File: src/rtl/edge_period_meter.sv
// Measures period and high time of a slow asynchronous input in system clock cycles.
// Completed periods are offered on a valid/ready port with overrun and stuck flags.
module edge_period_meter #(
    parameter int CNT_W   = 25,
    parameter int TIMEOUT = 20000000
) (
    input  logic             clock,
    input  logic             reset_n,
    input  logic             sig_in,
    output logic [CNT_W-1:0] period,
    output logic [CNT_W-1:0] high_time,
    output logic             meas_valid,
    input  logic             meas_ready,
    output logic             overrun,
    output logic             stuck
);

    typedef enum logic {
        IDLE,
        MEASURE
    } state_t;

    localparam logic [CNT_W-1:0] TIMEOUT_C = CNT_W'(TIMEOUT);

    state_t           state;
    logic             s1, s2, s3;
    logic [CNT_W-1:0] count;
    logic [CNT_W-1:0] high_cnt;
    logic             rise;
    logic             fall;
    logic             load;
    logic             accept;

    // Two-flop synchronizer followed by an edge register for edge detection
    always_ff @(posedge clock or negedge reset_n) begin
        if (!reset_n) begin
            s1 <= 1'b0;
            s2 <= 1'b0;
            s3 <= 1'b0;
        end else begin
            s1 <= sig_in;
            s2 <= s1;
            s3 <= s2;
        end
    end

    assign rise   = s2 & ~s3;
    assign fall   = ~s2 & s3;
    assign load   = (state == MEASURE) && rise;
    assign accept = meas_valid && meas_ready;

    always_ff @(posedge clock or negedge reset_n) begin
        if (!reset_n) begin
            state      <= IDLE;
            count      <= '0;
            high_cnt   <= '0;
            period     <= '0;
            high_time  <= '0;
            meas_valid <= 1'b0;
            overrun    <= 1'b0;
            stuck      <= 1'b0;
        end else begin
            case (state)
                IDLE: begin
                    count <= '0;
                    if (rise) begin
                        state <= MEASURE;
                        count <= 1;
                    end
                end
                MEASURE: begin
                    // A rise on the timeout cycle still wins and yields a result
                    if (rise) begin
                        count <= 1;
                    end else if (count == TIMEOUT_C) begin
                        stuck    <= 1'b1;
                        state    <= IDLE;
                        count    <= '0;
                        high_cnt <= '0;
                    end else begin
                        count <= count + 1'b1;
                        if (fall) begin
                            high_cnt <= count;
                        end
                    end
                end
                default: begin
                    state <= IDLE;
                    count <= '0;
                end
            endcase

            // A fresh result beats a simultaneous accept, keeping valid high
            if (load) begin
                period     <= count;
                high_time  <= high_cnt;
                meas_valid <= 1'b1;
                stuck      <= 1'b0;
                if (meas_valid && !meas_ready) begin
                    overrun <= 1'b1;
                end
            end else if (accept) begin
                meas_valid <= 1'b0;
                overrun    <= 1'b0;
            end
        end
    end

endmodule

File: config.mk
export PLATFORM = ihp-sg13g2
export DESIGN_NAME = edge_period_meter
export DESIGN_NICKNAME = d
export VERILOG_FILES = /design/src/rtl/edge_period_meter.sv
export SDC_FILE = /design/constraint.sdc
export NUM_CORES = 1
export LEC_CHECK = 0
export BUFFER_PORTS_ARGS = -buffer_cell sg13g2_buf_2
export CELL_PAD_IN_SITES_DETAIL_PLACEMENT = 0
export CELL_PAD_IN_SITES_GLOBAL_PLACEMENT = 1
export CORE_AREA = 18 18 145 148
export DETAILED_ROUTE_END_ITERATION = 12
export DIE_AREA = 0 0 163 166
export PLACE_DENSITY_LB_ADDON = 0.25
export SLEW_MARGIN = 20
export SYNTH_ARGS = -nofsm -noshare
export SYNTH_HDL_FRONTEND = slang
export SYNTH_SLANG_ARGS = --single-unit
File: constraint.sdc
create_clock -name clock -period 2.6 [get_ports clock]
set_input_delay 0.13 -clock clock [delete_from_list [all_inputs] [get_ports clock]]
set_output_delay 0.13 -clock clock [all_outputs]
set_load 0.01 [all_outputs]
After elaboration in Yosys (flattened, before gate mapping)
Index checks and enable logic that the tools add are counted.

word-level totals
  bits in registers = 107
  output and inout bits = 53
  word-level logic and storage cells = 50

operators by class
  add/sub/neg operators = 1
  equality and inequality tests = 3
  multiplexer cells = 18
  bitwise operators = 6
  reduce and logical (&&, ||, !) cells = 11

operator list
  operator                                                         count
  25-bit two-way mux                                               4
  25-bit case mux with 2 select lines                              1
  25-bit by 1-bit adder with 25-bit output, second input constant  1
  25-bit == test, second input constant                            1
  1-bit two-way mux                                                12
  2-bit nonzero test                                               4
  3-bit AND reduction                                              2
  2-bit by 1-bit != test with 1-bit output, second input constant  2
  1-bit NOT                                                        4
  1-bit logical AND                                                3
  1-bit bitwise AND                                                2
  1-bit case mux with 2 select lines                               1
  2-bit AND reduction                                              1
  1-bit logical NOT                                                1

Depth between registers and ports, before layout
Gate-level depths: netlist of run 1.

  depth after elaboration = 5
  mapped depth = 8
  mapped depth without buffers = 5

Worst setup path after synthesis of run 1
Ideal clock, no wire load.

  path kind = register -> register
  from = register count[0]
  to = register count[24]
  arrival = 1119 ps
  setup slack = 1358 ps
  stages on the path, launching flop included = 8
  path buffers = 2
  cells stage by stage = dfrbpq_1 buf_8 nand4_1 nor4_2 buf_8 nand4_1 xnor2_1 nor2_2

on the way
  longest elaborated chain between the ends = 4
  elaborated cells between the ends (all ways) = 5

RTL lines
  element                                                                     line    text
  start, declared                                                             27      logic [CNT_W-1:0] count;
  start signal, assigned                                                      81      count <= count + 1'b1;
  25-bit by 1-bit adder with 25-bit output or 25-bit == test (tied branches)  81, 75
  25-bit two-way mux (*)                                                      75      end else if (count == TIMEOUT_C) begin
  25-bit two-way mux (*)                                                      73      if (rise) begin
  25-bit case mux with 2 select lines (*)                                     63      case (state)

Every way passes the cells marked *; elsewhere a longest branch is shown, timed or not.
A chain may end at the register's enable or synchronous reset.

Worst setup path in the final report of run 1
  from = register count[14]
  to = register high_cnt[9]

on the way
  longest elaborated chain between the ends = 3
  elaborated cells between the ends (all ways) = 4

RTL lines
  element                               line  text
  25-bit == test (*)                    75
  2-bit nonzero test (no source line)   -
  3-bit AND reduction (no source line)  -
  end signal, assigned                  83    high_cnt <= count;
  end, declared                         28    logic [CNT_W-1:0] high_cnt;

Marked as above.

==> metrics, run 1 <==
DRC 0; diode count 0; Primary FF master, synth dfrbpq_1; Critical Path End Type flop; H-tree Lvls 4; Final setup viols 0; syn avg cell area about 24 um^2; antenna violations before repair 0; Mapped Nets about 340; fmax 578 MHz; largest area contributor in the netlist dfrbpq_1; register area share after synthesis 64.1%; PortBufs between 50 and 60; Via density ~6.3; HP Class input port to async pin; Overflow after GRT 0; synth warn 1; clock transition at the registers of the reported paths 0.04 ns; vias in the first global route approximately 3.1k; Synth Instances about 340; wl on Metal2 6400 um; grt Metal2 use between 15 and 20%; die area about 27000 um^2; Pleak 496 nW; max-slew violation count 0; final setup margin 0.871 ns; gr usage total 6.65%; Routed Antenna Nets 0; cell types occupying the most area after synthesis dfrbpq_1 (64%), mux2_1 (14%), xor2_1 (3.0%); Worst Clk Skew between 0.003 and 0.004 ns; first-pass iteration count of the detailed router 4; Cell Rows 34; setup tns final 0 ns; routed wire length between 10000 and 15000 um; Clock Sinks around 110; Clock Path Buffers 2; average wire per standard cell just under 30 um; crit path max fanout 8; final net count ~440; CTS tree built; Area Overhead vs Synth 12.4%; failing checks max-fanout violations; Power per Cell Area between 300 and 400 nW/um^2; largest net degree at the start of global routing 17; Root Driver buf_4; number of setup buffers added after CTS 0; startpoint types flop; FILL cells 851; Core ar. ~16000 um^2; share of the synthesized area in the top cell type about 64%; hpwl dp 9690 um; boundary pin count 57; Metal3 WL 6190 um; pins over their fanout limit 1; first-pass GRT wire length between 20000 and 25000 um; worst-margin pin slew 0.377 ns; effective utilization at floorplan 50.2%; Die Ht approximately 170 um; DRT iter0 DRCs around 120; Power, Total 3.51 mW; routing usage on Metal3 a little under an eighth; fin crit share between 60 and 70%; via count around 2.8k; Post-Syn Area ~8200 um^2; count of cell types in the netlist 26; Final GP Congestion 0.490; final hold vios 0; gr busiest metal Metal2; pre-CTS worst setup slack around 0.89 ns; CTS Buf Count 17; CP required roughly 2.8 ns; Crit Path Class flop to flop; VDD IR max about 6.5 mV; slew margin rel. between 80 and 90%; Die W 163 um; Final min period between 1.5 and 2 ns; Clk Latency, worst-skew pair 0.33 ns; Worst Path Arrival between 1.5 and 2 ns; wire length on Metal4 roughly 150 um; synthesis-stage register bit count between 100 and 150; share of cells above drive strength 1 ~18%; outcome complete, but fails checks; Max-cap violations 0; n_taps 0; GR Util Metal4 0%; RSZ-0062 raised after global routing false
## state kept, by name, summed over array words and instances (netlist names)
signal      cells
count          25
high_cnt       25
high_time      25
meas_valid      1
overrun         1
period         25
s1              1
s2              1
s3              1
state           1
stuck           1
## layer usage
layer / vias up / share of wire [%]
Metal1: 1474 / -
Metal2: 1258 / 50
Metal3: 24 / 49
Metal4: 0 / 1.2
Metal5: - / 0
## report_power, final
group,internal (mW),total (mW),switching [mW]
Combinational,0.121,0.223,0.102
Clock,0.470,0.850,0.380
Sequential,2.37,2.43,0.0600
Total,2.97,3.51,0.542
## area by class of cell
type / count / area, um^2 / share of cell area [%]
clock buffer: 17 / 392 / 4.27
multi-input combinational: 208 / 2670 / 29.0
sequential: 107 / 5240 / 57.0
timing repair buffer: 97 / 829 / 9.02
inverter: 6 / 32.7 / 0.355
clock inverter: 5 / 27.2 / 0.296
## logic make-up (layout without fill, tap and decap cells)
| logic type | count (synthesis) | count (layout) | synth area share, % |
|---|---|---|---|
| xor gates and xnor gates | 24 | 24 | 4.26 |
| buffers and inverters | 23 | 125 | 3.26 |
| and+or+nand+nor | 102 | 102 | 11.9 |
| DFF | 107 | 107 | 64.1 |
| AOI/OAI and AO/OA | 19 | 19 | 2.46 |
| muxes | 63 | 63 | 14.0 |
## per-stage QoR
| step | cells | hold WS, ns | utilization, % | area, um^2 |
|---|---|---|---|---|
| final | 440 | 0.0514 | 56.4 | 9190 |
| after global routing | 440 | 0.0377 | 56.4 | 9190 |
| after CTS | 440 | 0.0473 | 56.4 | 9190 |
| after detailed placement | 416 | 0.187 | 53.6 | 8740 |
| after global placement | 416 | 0.185 | 53.6 | 8740 |
| after floorplan | 338 | 0.162 | - | 8170 |
## synth_stat cells (7+ instances only)
library cell and n:
mux2_1 61, nand3_1 11, nand4_1 7, buf_1 8, and4_1 15, dfrbpq_1 107, nor4_1 7, a21o_1 8
xor2_1 17, o21ai_1 9, nand2_1 19, xnor2_1 7, nor2_1 29
## cells in the final DEF, fill, tap and decap left out, types with 2 or more instances in the layout
| cell type | netlist | routed |
|---|---|---|
| nand4_1 | 7 | 7 |
| nor4_1 | 7 | 7 |
| inv_1 | 6 | 11 |
| buf_2 | 0 | 59 |
| and4_1 | 15 | 15 |
| dfrbpq_1 | 107 | 107 |
| mux2_2 | 2 | 2 |
| dlygate4sd3_1 | 0 | 2 |
| and2_1 | 2 | 2 |
| nand2b_1 | 2 | 2 |
| nor2_1 | 29 | 29 |
| a21o_1 | 8 | 8 |
| a21oi_1 | 2 | 2 |
| nor3_1 | 4 | 4 |
| nor2_2 | 2 | 2 |
| buf_1 | 8 | 36 |
| nand2_1 | 19 | 19 |
| nand3_1 | 11 | 11 |
| buf_8 | 5 | 16 |
| o21ai_1 | 9 | 9 |
| xor2_1 | 17 | 17 |
| xnor2_1 | 7 | 7 |
| mux2_1 | 61 | 61 |
## critical path, stage by stage (launching register included)
cell and delay, ns:
dfrbpq_1 0.24, nor4_1 0.21, and4_1 0.20, and4_1 0.19, o21ai_1 0.22, buf_1 0.22, buf_1 0.18, mux2_1 0.15
## timing repair
action	CTS	global route
endpoints found under the hold margin	3	0
resized for setup	0	0
hold buffers	2	0
## final timing paths
| check | from | end | slack [ns] | cells past startpoint |
|---|---|---|---|---|
| min | reset_n | period[18]$_DFFE_PN0P_ | 0.05 | 1 |
| max | count[14]$_DFF_PN0_ | high_cnt[9]$_DFFE_PN0P_ | 0.87 | 7 |
| max in group asynchronous | reset_n | high_cnt[5]$_DFFE_PN0P_ | 1.72 | 5 |
| min reg2reg | s1$_DFF_PN0_ | s2$_DFF_PN0_ | 0.20 | 0 |
| max reg2reg | count[14]$_DFF_PN0_ | high_cnt[9]$_DFFE_PN0P_ | 0.87 | 7 |
| min in group clock | s1$_DFF_PN0_ | s2$_DFF_PN0_ | 0.20 | 0 |
No activity file was read; power rests on OpenSTA's default activity.
==> run 2: changes to the inputs <==
CORE_AREA = 18 18 150 153   (was 18 18 145 148)
DIE_AREA = 0 0 168 171   (was 0 0 163 166)
clock period = 1.6 ns   (was 2.6 ns; I/O delays follow)
==> metrics, run 2 (synthesis results as in run 1) <==
Root Driver buf_4; fmax 705 MHz (+22%); Clk Latency, worst-skew pair 0.34 ns (about the same); FILL cells 929 (+9.2%); Final setup viols 0 (unchanged); fin crit share 88.6% (+22 points); vias in the first global route 3010 (-2.6%); DRC 0 (unchanged); VDD IR max 5.13 mV (-21%); Worst R2R End count[16]$_DFF_PN0_; outcome complete, but fails checks; average wire per standard cell 27.9 um (-3.5%); Final min period 1.42 ns (-0.311 ns); r2r startpoint count[2]$_DFF_PN0_; n_taps 0 (unchanged); Clock Sinks 107 (unchanged); Pleak 553 nW (+11%); CP peak stage delay 0.21 ns (-0.03 ns); Core ar. 17400 um^2 (+6.8%); Crit Path Class flop to flop; Routed Antenna Nets 0 (unchanged); HP Class input port to async pin; share of cells above drive strength 1 18.1% (-0.34 points); failing checks max-fanout violations; Cell Rows 35 (+2.9%); CTS tree built; PortBufs 56 (unchanged); die area 28700 um^2 (+6.2%); final net count 466 (+5.7%); DRT iter0 DRCs 150 (+24%); diode count 0 (unchanged); clock transition at the registers of the reported paths 0.04 ns (about the same); worst-margin pin slew 0.265 ns (-0.112 ns); final setup margin 0.182 ns (-0.689 ns); Final GP Congestion 0.467 (-4.7%); Sequential Area 5240 um^2 (unchanged); Area Overhead vs Synth 15.0%; Metal3 WL 6140 um (-0.76%); hpwl dp 10000 um (+3.3%); slew margin rel. 89.4% (+4.5 points); Top delay family on crit path simple AND/OR/NAND/NOR gates; worst path cell trace buf_1 > nand4_1 > nor4_2 > buf_1 > nand4_1 > xor2_1 > nor2_1; Critical Path End Type flop; R2R setup slack 0.18 ns (-0.69 ns); crit path max fanout 7 (-1); Clock Path Buffers 2 (unchanged); Power per Cell Area 607 nW/um^2 (+59%); Final Non-Filler Cells 465 (+5.7%); pre-CTS worst setup slack 0.135 ns (-0.754 ns); WP buf/inv 2 (unchanged); gr usage total 6.41% (-0.24 points); Die Ht 171 um (+3.0%); effective utilization at floorplan 47.0% (-3.2 points); via count 2796 (+1.5%); antenna violations before repair 0 (unchanged); r2r worst-path depth 7 (unchanged); Worst Path Arrival 1.63 ns (-0.32 ns); most frequent cells in the layout dfrbpq_1 (107), mux2_1 (61), buf_2 (58), buf_1 (58), nor2_1 (29); CP required 1.81 ns (-1.01 ns); multi-input logic area 2670 um^2 (unchanged); boundary pin count 57 (unchanged); final hold vios 0 (unchanged); largest net degree at the start of global routing 17 (unchanged); Worst Clk Skew 0.00285 ns (-0.000896 ns); leading cell type in the layout, fill and taps excluded dfrbpq_1; wl on Metal2 6730 um (+5.1%); max-slew violation count 0 (unchanged); H-tree Lvls 4 (unchanged); routed wire length 13000 um (+2.0%); number of gates resized after cts 0 (unchanged); Slowest cell on crit path dfrbpq_1; Die W 168 um (+3.1%); first-pass iteration count of the detailed router 4 (unchanged); first-pass GRT wire length 20400 um (-1.7%); Via density 6.01 (-4.0%); setup tns final 0 ns (unchanged); startpoint types flop; CTS Buf Count 17 (unchanged); placed cells 436 (+4.8%); Max-cap violations 0 (unchanged); RSZ-0062 raised after global routing false; pins over their fanout limit 1 (unchanged); wire length on Metal4 123 um (-18%); Overflow after GRT 0 (unchanged)
[run 2: cell count changes in the layout (fill, tap and decap cells not counted)]
cell	change
buf_1	+22
buf_2	-1
buf_4	+4
[run 2: worst max-delay path by stage]
stage                        startpoint                       to  slack (ns)  cells past startpoint
floorplan            count[0]$_DFF_PN0_      count[24]$_DFF_PN0_        0.36                      7
global placement    count[17]$_DFF_PN0_  high_cnt[0]$_DFFE_PN0P_        0.17                      6
detailed placement  count[17]$_DFF_PN0_  high_cnt[0]$_DFFE_PN0P_        0.13                      6
CTS                 count[17]$_DFF_PN0_  high_cnt[0]$_DFFE_PN0P_        0.13                      6
global route         count[2]$_DFF_PN0_      count[16]$_DFF_PN0_        0.05                      7
finish               count[2]$_DFF_PN0_      count[16]$_DFF_PN0_        0.18                      7
[run 2: where the power goes]
| group | internal (mW) | switching, mW | total (mW) |
|---|---|---|---|
| Combinational | 0.208 | 0.180 | 0.388 |
| Clock | 0.764 | 0.616 | 1.38 |
| Sequential | 3.86 | 0.0807 | 3.94 |
[run 2: timing repair]
action,4_1_cts,5_1_grt
endpoints found under the setup margin,0,14
hold buffers,2,0
setup buffers,0,5
hold endpoints to repair,3,0
[run 2: per-stage QoR]
stage | power, mW | hold slack [ns] | cell area [um^2] | utilization (%)
after global routing | 5.90 | 0.0606 | 9400 | 54.0
final | 5.71 | 0.0615 | 9400 | 54.0
after CTS | 5.74 | 0.0655 | 9350 | 53.8
after global placement | 4.37 | 0.171 | 8900 | 51.2
after detailed placement | 4.37 | 0.171 | 8900 | 51.2
after floorplan | 4.19 | 0.112 | 8170 | -
[run 2: area by class of cell]
type                    instances  share of cell area, %
flip-flops and latches        107                   55.8
multi-input cells             208                   28.4
repair buffers                122                   11.0
clock buffers                  17                   4.17
inverters                       6                  0.348
clock inverters                 5                  0.290
[run 2: per-layer routing]
layer	GRT usage, %	part of all wire (%)	up-vias
Metal5	0	0	-
Metal4	0	0.95	0
Metal3	10.7	47	27
Metal2	15.6	52	1243
Metal1	-	-	1526
